**src/rtl/cpu_pkg.sv**
```systemverilog
// rtl/cpu_pkg.sv - shared core constants and the writeback result-select enum
package cpu_pkg;

  localparam int DATA_W     = 16;
  localparam int REG_ADDR_W = 4;

  // Result select carried from the control unit through MEM/WB into writeback.
  typedef enum logic [1:0] {
    RES_ALU = 2'b00,
    RES_MEM = 2'b01,
    RES_PC2 = 2'b10,
    RES_BAD = 2'b11
  } result_src_e;

endpackage

```
**src/rtl/regfile_core.sv**
```systemverilog
// rtl/regfile_core.sv - register array, 1 sync write, 2 async reads, optional WB_BYPASS_EN write-first bypass
module regfile_core
  import cpu_pkg::*;
#(
  parameter int DATA_W     = cpu_pkg::DATA_W,
  parameter int NUM_REGS   = 16,
  parameter int R0_IS_ZERO = 1,
  parameter int AW         = $clog2(NUM_REGS)
) (
  input  logic              clk,
  input  logic              reset,
  input  logic              we,
  input  logic [AW-1:0]     waddr,
  input  logic [DATA_W-1:0] wdata,
  input  logic [AW-1:0]     ra1,
  input  logic [AW-1:0]     ra2,
  output logic [DATA_W-1:0] rd1,
  output logic [DATA_W-1:0] rd2
);

  localparam bit R0Z = (R0_IS_ZERO != 0);

  logic [DATA_W-1:0] regs [NUM_REGS];

  // Storage: cleared on reset, one write per cycle when the commit is effective.
  always_ff @(posedge clk) begin
    if (!reset) begin
      for (int i = 0; i < NUM_REGS; i++) regs[i] <= '0;
    end else if (we) begin
      regs[waddr] <= wdata;
    end
  end

  // Read ports: array contents, optional same-cycle bypass, R0 forced to zero last.
  always_comb begin
    rd1 = regs[ra1];
    rd2 = regs[ra2];
`ifdef WB_BYPASS_EN
    if (we && (ra1 == waddr)) rd1 = wdata;
    if (we && (ra2 == waddr)) rd2 = wdata;
`endif
    if (R0Z && (ra1 == '0)) rd1 = '0;
    if (R0Z && (ra2 == '0)) rd2 = '0;
  end

endmodule

```
**src/rtl/writeback_regfile.sv**
```systemverilog
// rtl/writeback_regfile.sv - writeback result select, commit, retire counter, illegal flag (WB_BYPASS_EN passes to regfile_core)
module writeback_regfile
  import cpu_pkg::*;
#(
  parameter int DATA_W     = cpu_pkg::DATA_W,
  parameter int NUM_REGS   = 16,
  parameter int R0_IS_ZERO = 1,
  parameter int CNT_W      = 32,
  parameter int AW         = $clog2(NUM_REGS)
) (
  input  logic              clk,
  input  logic              reset,
  input  logic              regWrite_in,
  input  logic [1:0]        resultSrc_in,
  input  logic [DATA_W-1:0] pc_plus2_in,
  input  logic [AW-1:0]     rd_in,
  input  logic [DATA_W-1:0] aluRes_in,
  input  logic [DATA_W-1:0] readData_in,
  input  logic [AW-1:0]     ra1,
  input  logic [AW-1:0]     ra2,
  output logic [DATA_W-1:0] rd1,
  output logic [DATA_W-1:0] rd2,
  output logic              wb_we,
  output logic [AW-1:0]     wb_rd,
  output logic [DATA_W-1:0] wb_result,
  output logic [CNT_W-1:0]  retire_count,
  output logic              illegal_src
);

  localparam bit R0Z = (R0_IS_ZERO != 0);

  result_src_e src;
  logic        bad_sel;

  assign src     = result_src_e'(resultSrc_in);
  assign bad_sel = regWrite_in && (src == RES_BAD);
  assign wb_rd   = rd_in;

  // Result mux; the illegal encoding yields zero so nothing stale leaks to forwarding.
  always_comb begin
    wb_result = '0;
    case (src)
      RES_ALU: wb_result = aluRes_in;
      RES_MEM: wb_result = readData_in;
      RES_PC2: wb_result = pc_plus2_in;
      default: wb_result = '0;
    endcase
  end

  // Effective commit: drops illegal selects, R0 writes (when hardwired) and reset cycles.
  always_comb begin
    wb_we = regWrite_in && (src != RES_BAD) && !(R0Z && (rd_in == '0)) && reset;
  end

  // Retire counter, wraps naturally at all-ones.
  always_ff @(posedge clk) begin
    if (!reset)     retire_count <= '0;
    else if (wb_we) retire_count <= retire_count + CNT_W'(1);
  end

  // Sticky illegal-select flag, only reset clears it.
  always_ff @(posedge clk) begin
    if (!reset)       illegal_src <= 1'b0;
    else if (bad_sel) illegal_src <= 1'b1;
  end

  regfile_core #(
    .DATA_W    (DATA_W),
    .NUM_REGS  (NUM_REGS),
    .R0_IS_ZERO(R0_IS_ZERO),
    .AW        (AW)
  ) u_core (
    .clk  (clk),
    .reset(reset),
    .we   (wb_we),
    .waddr(rd_in),
    .wdata(wb_result),
    .ra1  (ra1),
    .ra2  (ra2),
    .rd1  (rd1),
    .rd2  (rd2)
  );

endmodule
```
**config.mk**
```make
export PLATFORM = ihp-sg13g2
export DESIGN_NAME = writeback_regfile
export DESIGN_NICKNAME = d
export VERILOG_FILES = /design/src/rtl/cpu_pkg.sv /design/src/rtl/regfile_core.sv /design/src/rtl/writeback_regfile.sv
export SDC_FILE = /design/constraint.sdc
export NUM_CORES = 1
export LEC_CHECK = 0
export BUFFER_PORTS_ARGS = -buffer_cell sg13g2_buf_2
export CORE_MARGIN = 25
export CORE_UTILIZATION = 44
export DETAILED_ROUTE_END_ITERATION = 8
export PLACE_DENSITY = 0.68
export SLEW_MARGIN = 5
export SYNTH_ARGS = -nofsm -noshare
export SYNTH_HDL_FRONTEND = slang
export SYNTH_HIERARCHICAL = 1
export SYNTH_SLANG_ARGS = --single-unit
export TNS_END_PERCENT = 50
```
**constraint.sdc**
```tcl
create_clock -name clk -period 2 [get_ports clk]
set_input_delay 0.3 -clock clk [delete_from_list [all_inputs] [get_ports clk]]
set_output_delay 0.3 -clock clk [all_outputs]
set_load 0.005 [all_outputs]
```
=== After elaboration in Yosys (flattened, before gate mapping) ===
Memory sizes are Yosys's and may differ from the RTL's.
Index checks and enable logic that the tools add are counted.

* Divide/modulo/power cells: 0
* Equal/unequal tests: 4
* Order comparisons: 0
* Reductions and logical operators: 10
* Bitwise gates (word level): 0
* Shift operators: 0
* Multipliers: 0
* Mux-type cells: 10
* Add/sub/neg operators: 1

{| class="wikitable"
|+ Operators with widths
! kind !! count
|-
| 2-to-1 mux 16 bit || 3
|-
| one-hot mux 16 bit (3 select lines) || 1
|-
| adder 32 x 1 -> 32 bit, second input constant || 1
|-
| OR reduction 16 bit || 1
|-
| zero test 4 bit || 3
|-
| 2-to-1 mux 1 bit || 5
|-
| == test 2 bit, second input constant || 2
|-
| logical AND 1 bit || 4
|-
| 2-to-1 mux 4 bit || 1
|-
| == test 2 x 1 -> 1 bit, second input constant || 1
|-
| zero test 2 bit || 1
|-
| != test 2 bit, second input constant || 1
|-
| zero test 1 bit || 1
|}

* Memory bits (writable): 256
* Word-level logic and storage cells: 28
* Bits in latches: 0
* Register bits: 33
* ROM bits: 0
* Memories kept: 1
* Output and inout port bits: 86
* Bits of input ports: 65

{| class="wikitable"
|+ Memories
! name !! words !! bits a word !! rd ports !! clocked after Yosys merged registers in !! wr ports !! line !! text
|-
| u_core.regs || 16 || 16 || 2 || 0 || 16 || regfile_core.sv:23 || <nowiki>logic [DATA_W-1:0] regs [NUM_REGS];</nowiki>
|}

=== Depth between registers and ports, before layout ===
Gate-level depths: netlist of run 1.

* Word-level depth: 9
* Depth in mapped cells: 12
* Mapped depth without buffers: 7

=== Modules after synthesis ===
The synthesis of run 1 kept the hierarchy.

{| class="wikitable"
|+ Modules (own cells, without submodules)
! module !! cells each !! sequential area each (um^2) !! times used !! area an instance (um^2)
|-
| regfile_core || 1710 || 11757.3 || 1 || 28435.3
|-
| writeback_regfile || 251 || 1616.6 || 1 || 3786.7
|}

=== Worst setup path after synthesis of run 1 ===
Ideal clock, no wire load.

* Kind: input to register
* Start point: input resultSrc_in[1]
* End point: memory u_core.regs[2][1]
* Data required time: 1.873 ns
* Cell stages on the path: 12
* Library setup time: 0.127 ns
* Arrival time: 1.444 ns
* Path slack: 0.428 ns
* Buffers on the path: 5
* Cells stage by stage: buf_4 > and2_1 > or3_1 > buf_1 > inv_1 > nand3b_1 > buf_4 > nor4_2 > buf_8 > buf_16 > nand2_2 > o21ai_1

{| class="wikitable"
|+ RTL lines
! item !! line !! text
|-
| start: declaration || writeback_regfile.sv:14 || <nowiki>input logic [1:0] resultSrc_in,</nowiki>
|-
| end: declaration || regfile_core.sv:23 ||
|}

=== Final worst setup path of run 1 ===
* Start point: input ra2[1]
* End point: output rd2[3]

* Word-level cells in the longest chain between the ends: 2
* Elaborated cells on any way between the ends: 3

{| class="wikitable"
|+ RTL lines
! item !! line !! text
|-
| start: declaration || writeback_regfile.sv:20 || <nowiki>input logic [AW-1:0] ra2,</nowiki>
|-
| memory read (16 x 16 bit) or zero test 4 bit (tied branches) || -- ||
|-
| 2-to-1 mux 16 bit * || regfile_core.sv:43 || <nowiki>if (R0Z && (ra2 == '0)) rd2 = '0;</nowiki>
|-
| end: declaration || writeback_regfile.sv:22 || <nowiki>output logic [DATA_W-1:0] rd2,</nowiki>
|}

Mark *: on every way between the ends. The rest lies on a longest branch, timed or not.

==> flow_summary.ini, run 1 <==
[status]
status = finished clean

[synthesis]
post-synth-top-area-fraction_pct = 41.5
synth_cell_types = 32
synth_comb_area_leader = simple AND/OR/NAND/NOR gates
netlist_area_mm2 = 0.0322
synth_top_area_cell = dfrbpq_1
syn_inst = 1961
synth_seq_area_share_pct = 41.5
syn_avg_cell_area_um2 = 16.4
ys_ff_latch = 273
synth_warnings = 4
synth_compound_area_share_pct = 10.1
ys_top_cells_by_area = dfrbpq_1 42%, nand2_1 12%, mux2_1 9.0%, o21ai_1 8.3%, buf_8 6.4%
synth_xor_area_share_pct = 1.08
synthMuxAreaShare_pct = 12.8
yosys.area_share.simple_pct = 23.5

[clock_network]
holdBufCountCts = 0
cts_tree = done
clock-sinks = 273
cts_max_path_buffers = 3
clock_latency_ps = 320
clkTransAtPathRegs_ps = 30
cts_made_buffers = 44
cts-root-buf = buf_8
cts_max_level = 3

[detailed_routing]
vias = 15033
wire_per_inst_um = 29.1
drc = 0
wl_metal2_um = 39200
top_layer_used = Metal5
wirelength_um = 72600
antenna_left = 0
dr.pass1.iters = 5
drtIter0Drc = 998
drt-vias-per-instance = 6.01
wl_metal3_um = 29800
wl_metal4_um = 3610

[worst_setup_path]
cp_top_family = simple AND/OR/NAND/NOR gates
crit_path_top_delay_cell = nand2b_1
cp.required_ps = 1700
cpPeakStageDelay_ps = 270
critPathMostFrequentCell = buf_2
r2r_cells = 5
cp_cell_sequence = buf_2 -> nor3_2 -> nand2b_1 -> buf_1 -> a21o_1 -> buf_2
crit_type = in2out
r2r_slack_ps = 530
critPathBufInv = 3
r2r-end = retire_count[27]
start_kind = input pin
end_kind = output pin
worst-path-max-fanout = 8
cp_data_arrival_time_ps = 1520
rr_startpoint = retire_count[10]

[final_layout]
fin_util_pct = 50.6
nets = 2560
drive_gt1_share_pct = 12.6
n_antenna_cell = 0
areaGrowthSynthToFinish_pct = 13.8
final_cells = 2500

[floorplanning]
core_area_mm2 = 0.0724
die_w_um = 321
num_tap_cells = 0
rows = 71
start_util_pct = 44.5
io_pins = 151
design.die.area_mm2 = 0.103
die_h_um = 321

[hold_path]
hold_end = illegal_src
hold_depth = 3
hp-start = regWrite_in
worstHoldPathType = in2reg

[sta]
drv_fanout = 0
period_share_pct = 91.0
rsz0062_at_grt = no
hold_viol = 0
skew_ps = 8.64
finalSetupViolations = 0
min_period_ps = 1820
setup_ws_ps = 179
worstMarginPinSlew_ps = 455
timing.fmax_ghz = 0.549
report.final.slew_viol_count = 0
maxSlewHeadroom_pct = 81.9

[grt]
grt_usage_pct = 9.10
grt_overflow = 0
antenna_found_initial = 0
first_global_vias = 14854
grt_pass1_wl_um = 109000
grt_max_degree = 9

[placed_design]
dp.cells = 2449
dp_hpwl_um = 57300
pre_cts_ws_ps = -66.5
gp_congestion = 0.523
port_buffers = 150

[pwr]
ir_drop_mv = 6.05
power_density_mw_per_mm2 = 364
leakage_nw = 2410

[run]
max-cap-violations = 0
what timing repair did:
item,CTS,global route
setup buffers,0,0
hold endpoints to repair,0,0
gates resized for setup,1,0
setup endpoints to repair,8,0
cell type report:
cell class              instances  area [um^2]
flip-flops and latches        273        13400
inverters                       4         21.8
fillers                      4183        35700
repair buffers                439         3920
clock buffers                  50         2070
tie cells                     273         1980
multi-input cells            1460        15300
clock inverters                 1         5.44
state kept, by name (all words and copies together), names as in the netlist:
name          cells
u_core/regs     240
retire_count     32
illegal_src       1
synthesized netlist by cell type:
master,count
xor2_1,7
buf_8,87
nand2b_2,2
nor4_2,4
a21o_1,32
mux4_1,32
buf_4,43
a21oi_1,17
nand3b_1,50
inv_1,4
dfrbpq_1,273
nor2_1,68
and2_1,33
buf_16,3
nor3_1,37
o21ai_1,296
nand2_1,525
and4_1,6
nor3_2,9
and3_1,4
xnor2_1,17
nor2b_1,21
nand4_1,47
or3_1,1
tiehi,2
buf_1,49
nand2b_1,21
mux2_1,160
nor4_1,7
buf_2,40
nand2_2,15
nand3_1,49
through the flow:
stage | cell area [um^2] | setup TNS, ps | hold slack (ps) | power, mW
6_report | 36700 | 0 | 209 | 13.4
5_1_grt | 36700 | 0 | 169 | 13.7
4_1_cts | 36700 | 0 | 165 | 13.4
3_5_place_dp | 34600 | -376 | 297 | 8.40
3_3_place_gp | 34600 | -1130 | 292 | 8.39
2_1_floorplan | 34200 | 0 | 269 | 8.15
cell families (layout without fill, tap and decap cells):
family	Yosys count	count (layout)
XOR/XNOR	24	24
other	2	273
buffers and inverters	226	494
AND/OR/NAND/NOR	899	899
flip-flops	273	273
multiplexers	192	192
AO/OA/AOI/OAI	345	345
routing by layer:
layer   global-route usage, %  vias to the layer above
Metal1                      -                     7688
Metal3                   13.5                      487
Metal5                      0                        -
Metal4                  0.368                        4
Metal2                   23.6                     6854
where the power goes:
part / total, mW / internal, mW / switching [mW]
combinational: 0.907 / 0.368 / 0.539
clock: 5.01 / 3.30 / 1.71
sequential: 7.44 / 7.43 / 0.0124
worst max-delay path by stage:
stage | start | end | slack, ps | depth (start not counted)
after floorplan | resultSrc_in[1] | u_core/regs[2][1] | 430 | 12
after global placement | ra2[1] | rd2[3] | -140 | 6
after detailed placement | ra2[1] | rd2[3] | -70 | 6
after CTS | ra2[1] | rd2[3] | 180 | 6
after global routing | ra2[2] | rd2[11] | 80 | 9
final | ra2[1] | rd2[3] | 180 | 6
worst reg2reg max path, delay by kind of cell, from the launching register on:
| family | cells | stage delay (ps) |
|---|---|---|
| DFF | 1 | 230 |
| xor gates and xnor gates | 1 | 160 |
| and+or+nand+nor | 4 | 960 |
cells in the final DEF, fill, tap and decap left out, types with 36 or more instances in the layout:
cell type | synthesis | layout
nand2_1 | 525 | 525
nor3_1 | 37 | 36
buf_1 | 49 | 205
nand4_1 | 47 | 47
nand3b_1 | 50 | 50
o21ai_1 | 296 | 296
mux2_1 | 160 | 160
buf_2 | 40 | 210
nand3_1 | 49 | 49
dfrbpq_1 | 273 | 273
buf_16 | 3 | 41
nor2_1 | 68 | 68
tiehi | 2 | 273
Note: power is estimated with default switching activity, not from simulation.
==> inputs of run 2 (changes only) <==
Settings changed: ABC_AREA set to 1, GPL_TIMING_DRIVEN set to 0.
==> flow_summary.ini, run 2 <==
[status]
status = finished clean

[final_layout]
largest_reg_flops = 256
multi_input_area_mm2 = 0.0146
regArea_mm2 = 0.0142
reg_top3 = u_core/regs: 256 flops, retire_count: 32 flops, illegal_src: 1 flops
areaGrowthSynthToFinish_pct = 22.6
final_common_cell = nand2_1
top_register = u_core/regs
nets = 3264
drive_gt1_share_pct = 14.0
nFillCells = 4274
final_cell_mix = 870 x nand2_1, 324 x o21ai_1, 312 x nand3_1, 289 x tiehi, 275 x dfrbpq_1
n_antenna_cell = 0

[synthesis]
syn_inst = 2536
synth_cell_types = 29
netlist_area_mm2 = 0.0324
post-synth-top-area-fraction_pct = 43.7
synth_top_area_cell = dfrbpq_1
ys.flop_type = dfrbpq_1
synth_warnings = 4
synth_seq_area_share_pct = 43.7
synth_most_common_cell = nand2_1
synthTopCellsByCount = 874 x nand2_1, 324 x o21ai_1, 312 x nand3_1
ys_ff_latch = 289
ys_top_cells_by_area = dfrbpq_1 44%, nand2_1 20%, o21ai_1 9.1%, nand3_1 8.7%, inv_1 4.4%
syn_avg_cell_area_um2 = 12.8

[floorplanning]
num_tap_cells = 0
die_w_um = 321
core_area_mm2 = 0.0727
io_pins = 151
die_h_um = 321
design.die.area_mm2 = 0.103
rows = 71
start_util_pct = 44.6

[detailed_routing]
drt-vias-per-instance = 6.24
wire_per_inst_um = 34.6
dr.pass1.iters = 8
drc = 0
wirelength_um = 111000
vias = 19992
drtIter0Drc = 1871
antenna_left = 0

[pwr]
power_density_mw_per_mm2 = 363
ir_drop_mv = 30.9
pwr-share-clk_pct = 35.6
comb_power_share_pct = 9.8
p_seq_share_pct = 54.6
swShare_pct = 19.6
leakage_nw = 2250
finalPower_mw = 14.4
internal_power_mw = 11.6
net-switching-power_mw = 2.83

[sta]
worstMarginPinSlew_ps = 458
timing.fmax_ghz = 0.505
maxSlewHeadroom_pct = 81.7
drv_fanout = 0
finalSetupViolations = 0
report.final.slew_viol_count = 0
skew_ps = 2.19
setup_tns_ps = 0
rsz0062_at_grt = yes
min_period_ps = 1980
period_share_pct = 99.0
hold_viol = 0

[clock_network]
cts_made_buffers = 46
cts_max_level = 3
clock_latency_ps = 320
cts-root-buf = buf_8
cts_max_path_buffers = 3
clkTransAtPathRegs_ps = 30
cts_tree = done
holdBufCountCts = 0
clock-sinks = 289

[worst_setup_path]
start_kind = input pin
cp_cell_sequence = buf_2 -> buf_2 -> buf_1 -> buf_2 -> nor2b_1 -> nand2_1 -> nand3_1 -> nand3_1 -> a21oi_2 -> buf_2
cp_data_arrival_time_ps = 1680
crit_path_top_delay_cell = nand3_1
crit_type = in2out
critPathMostFrequentCell = buf_2
end_kind = output pin
cpPeakStageDelay_ps = 240
cp.required_ps = 1700
worst-path-max-fanout = 8

[grt]
grt_usage_pct = 13.7
grt_pass1_wl_um = 155000
first_global_vias = 18909
antenna_found_initial = 0
grt_overflow = 0
grt_max_degree = 9

[run]
max-cap-violations = 0

[placed_design]
port_buffers = 141
dp_hpwl_um = 89000
gp_congestion = 0.553

[hold_path]
worstHoldPathType = in2reg
run 2: cell count changes after synthesis, sizes merged, moves of 32 or more:
cell    delta
nand4     -43
nand2    +338
a21oi     +56
mux2     -160
and2      -32
a21o      -32
mux4      -32
nand3b    -50
inv      +272
nand3    +263
nor2      +32
run 2: area by class of cell:
| class | count | area share [%] |
|---|---|---|
| tie cells | 289 | 5.28 |
| flip-flops and latches | 289 | 35.7 |
| clock buffers | 50 | 5.21 |
| multi-input cells | 1776 | 36.7 |
| inverters | 276 | 3.93 |
| plain buffers | 193 | 5.80 |
| clock inverters | 1 | 0.0137 |
| repair buffers | 328 | 7.39 |
run 2: metrics by stage:
| step | cells | cell area (um^2) | utilization [%] | hold slack [ps] | setup slack [ps] |
|---|---|---|---|---|---|
| 2_1_floorplan | 2823 | 34500 | - | 267 | 164 |
| 3_3_place_gp | 2964 | 35800 | 49.3 | 273 | -314 |
| 3_5_place_dp | 3118 | 36900 | 50.8 | 282 | -735 |
| 4_1_cts | 3169 | 39200 | 53.9 | 121 | -44.0 |
| 5_1_grt | 3202 | 39700 | 54.7 | 114 | -108 |
| 6_report | 3202 | 39700 | 54.7 | 140 | 19.6 |
run 2: timing repair:
item | 4_1_cts | 5_1_grt
endpoints found under the hold margin | 0 | 0
gates resized for setup | 55 | 80
endpoints found under the setup margin | 81 | 92
pin swaps | 7 | 26
setup buffers | 0 | 33
cloned | 0 | 0
run 2: final timing paths:
path,start,to,slack (ps),depth (start not counted)
worst max register to register,retire_count[5],retire_count[30],20,16
worst min register to register,illegal_src,illegal_src,290,2
worst max-delay path,ra2[2],rd2[3],20,10
worst min-delay path,reset,retire_count[30],140,3
run 2: kinds of logic after synthesis:
logic type             count (synthesis)  share of synthesized area [%]
flip-flops                           289                           43.7
XOR/XNOR                               1                         0.0448
buffers and inverters                469                           11.7
AND/OR/NAND/NOR                     1378                           33.4
other                                  2                         0.0448
AO/OA/AOI/OAI                        397                           11.1
run 2: per-layer routing:
layer	vias up	wire length, um	track usage, %
Metal1	9304	-	-
Metal4	122	14300	2.95
Metal2	9109	45600	30.3
Metal3	1457	49600	22.4
Metal5	-	1440	0.262
run 2: worst max-delay path: cells and delay by family:
| kind | cells | cell delay, ps |
|---|---|---|
| and+or+nand+nor | 4 | 490 |
| buffers and inverters | 5 | 710 |
| AOI/OAI and AO/OA | 1 | 150 |
run 2: power groups by stage:
stage	registers [mW]	clock network, mW	logic, mW
floorplan	7.93	0	0.673
global placement	7.93	0	1.18
detailed placement	7.94	0	1.32
CTS	7.87	5.12	1.34
global route	7.87	5.36	1.51
finish	7.87	5.13	1.42
==> inputs of run 3 (changes only) <==
Settings changed: CELL_PAD_IN_SITES_DETAIL_PLACEMENT set to 1, CELL_PAD_IN_SITES_GLOBAL_PLACEMENT set to 1, PLACE_DENSITY 0.68 to 0.83.
==> flow_summary.ini, run 3 (synthesized netlist as in run 2, its figures left out) <==
[sta]
setup_ws_ps = -19.4
period_share_pct = 101
finalSetupViolations = 1
min_period_ps = 2020
worstMarginPinSlew_ps = 430
holdWs_ps = 146
hold_viol = 0
timing.fmax_ghz = 0.495
skew_ps = 6.27
drv_fanout = 0
maxSlewHeadroom_pct = 82.9
rsz0062_at_grt = yes
report.final.slew_viol_count = 0

[detailed_routing]
antenna_left = 0
vias = 20104
dr.pass1.iters = 5
drc = 0
wirelength_um = 123000
drtIter0Drc = 1937
drt-vias-per-instance = 6.28
wire_per_inst_um = 38.4

[clock_network]
cts_max_level = 3
clock-sinks = 289
cts-root-buf = buf_8
clkTransAtPathRegs_ps = 30
cts_max_path_buffers = 3
cts_made_buffers = 46
cts_tree = done
clock_latency_ps = 330

[worst_setup_path]
cp.required_ps = 1700
end_kind = output pin
critPathBufInv = 7
crit_path_top_delay_cell = buf_4
crit_cells = 11
crit_type = in2out
start_kind = input pin
cp_cell_sequence = buf_2 -> buf_4 -> buf_2 -> buf_4 -> buf_4 -> buf_2 -> nand3_1 -> a21oi_2 -> nor2_1 -> a21oi_1 -> buf_2
cp_top_family = buffers and inverters
cpPeakStageDelay_ps = 160
r2r_cells = 15
critPathMostFrequentCell = buf_2
cp_data_arrival_time_ps = 1720
worst-path-max-fanout = 8

[floorplanning]
die_h_um = 321
start_util_pct = 44.6
rows = 71
die_w_um = 321
num_tap_cells = 0
core_area_mm2 = 0.0727
io_pins = 151
design.die.area_mm2 = 0.103

[pwr]
swShare_pct = 19.8
finalPower_mw = 14.5
leakage_nw = 1920
pwr-share-clk_pct = 35.6
power_density_mw_per_mm2 = 363
net-switching-power_mw = 2.87
internal_power_mw = 11.6
p_seq_share_pct = 54.4
comb_power_share_pct = 10.0
ir_drop_mv = 23.6

[placed_design]
dp.cells = 3118
dp_hpwl_um = 102000
gp_congestion = 0.582
port_buffers = 141

[final_layout]
final_common_cell = nand2_1
nFillCells = 5360
final_cells = 3201
top_register = u_core/regs
reg_top3 = u_core/regs: 256 flops, retire_count: 32 flops, illegal_src: 1 flops
drive_gt1_share_pct = 14.8
final_cell_mix = 866 x nand2_1, 324 x o21ai_1, 312 x nand3_1, 289 x tiehi, 277 x dfrbpq_1
largest_reg_flops = 256
n_antenna_cell = 0
nets = 3263
areaGrowthSynthToFinish_pct = 22.7

[grt]
first_global_vias = 19949
grt_overflow = 0
grt_pass1_wl_um = 172000
antenna_found_initial = 1
grt_max_degree = 9
grt_usage_pct = 15.3

[status]
violations = negative setup slack
status = finished with violations

[hold_path]
worstHoldPathType = in2reg
hold_depth = 3

[run]
max-cap-violations = 0
-- run 3: cell type report --
cell class              count  area (um^2)  share of cell area (%)
multi-input cells        1776        14700                    36.8
flip-flops and latches    289        14200                    35.6
repair buffers            327         2930                    7.37
plain buffers             193         2290                    5.76
tie cells                 289         2100                    5.27
clock buffers              50         2070                    5.21
inverters                 276         1560                    3.93
clock inverters             1         5.44                  0.0137
-- run 3: repair_timing --
item / CTS / global route
pin swaps: 1 / 19
hold buffers: 0 / 0
setup buffers: 2 / 30
gates cloned: 0 / 0
resized for setup: 81 / 74
setup endpoints to repair: 48 / 124
-- run 3: final timing paths --
| check | startpoint | end | slack (ps) |
|---|---|---|---|
| setup / recovery | ra2[0] | rd2[15] | -20 |
| hold / removal | reset | retire_count[31] | 150 |
| setup reg to reg | retire_count[0] | retire_count[29] | 40 |
| hold reg to reg | u_core/regs[8][13] | u_core/regs[8][13] | 290 |
-- run 3: tightest hold or removal path, delay by kind of cell --
kind	cells	cell delay [ps]
buffers and inverters	1	70
and+or+nand+nor	2	70
-- run 3: routing by layer --
| layer | vias up | GRT usage (%) | routed length [um] |
|---|---|---|---|
| Metal3 | 1286 | 24.3 | 53400 |
| Metal2 | 9401 | 34.8 | 54500 |
| Metal4 | 125 | 2.37 | 12300 |
| Metal5 | - | 0.826 | 2570 |
| Metal1 | 9292 | - | - |
-- run 3: per-stage QoR --
step	cell area (um^2)	utilization, %	setup WS (ps)	TNS, ps
floorplan	34500	-	164	0
global placement	35800	49.3	-256	-4510
detailed placement	36900	50.8	-453	-40720
CTS	39300	54.0	-50.1	-130
global route	39800	54.8	-108	-688
finish	39800	54.8	-19.4	-19.4
-- run 3: power by group through the flow --
stage	clock [mW]	combinational, mW	sequential (mW)
finish	5.14	1.45	7.87
global route	5.36	1.53	7.87
CTS	5.13	1.37	7.87
detailed placement	0	1.33	7.94
global placement	0	1.17	7.93
floorplan	0	0.673	7.93
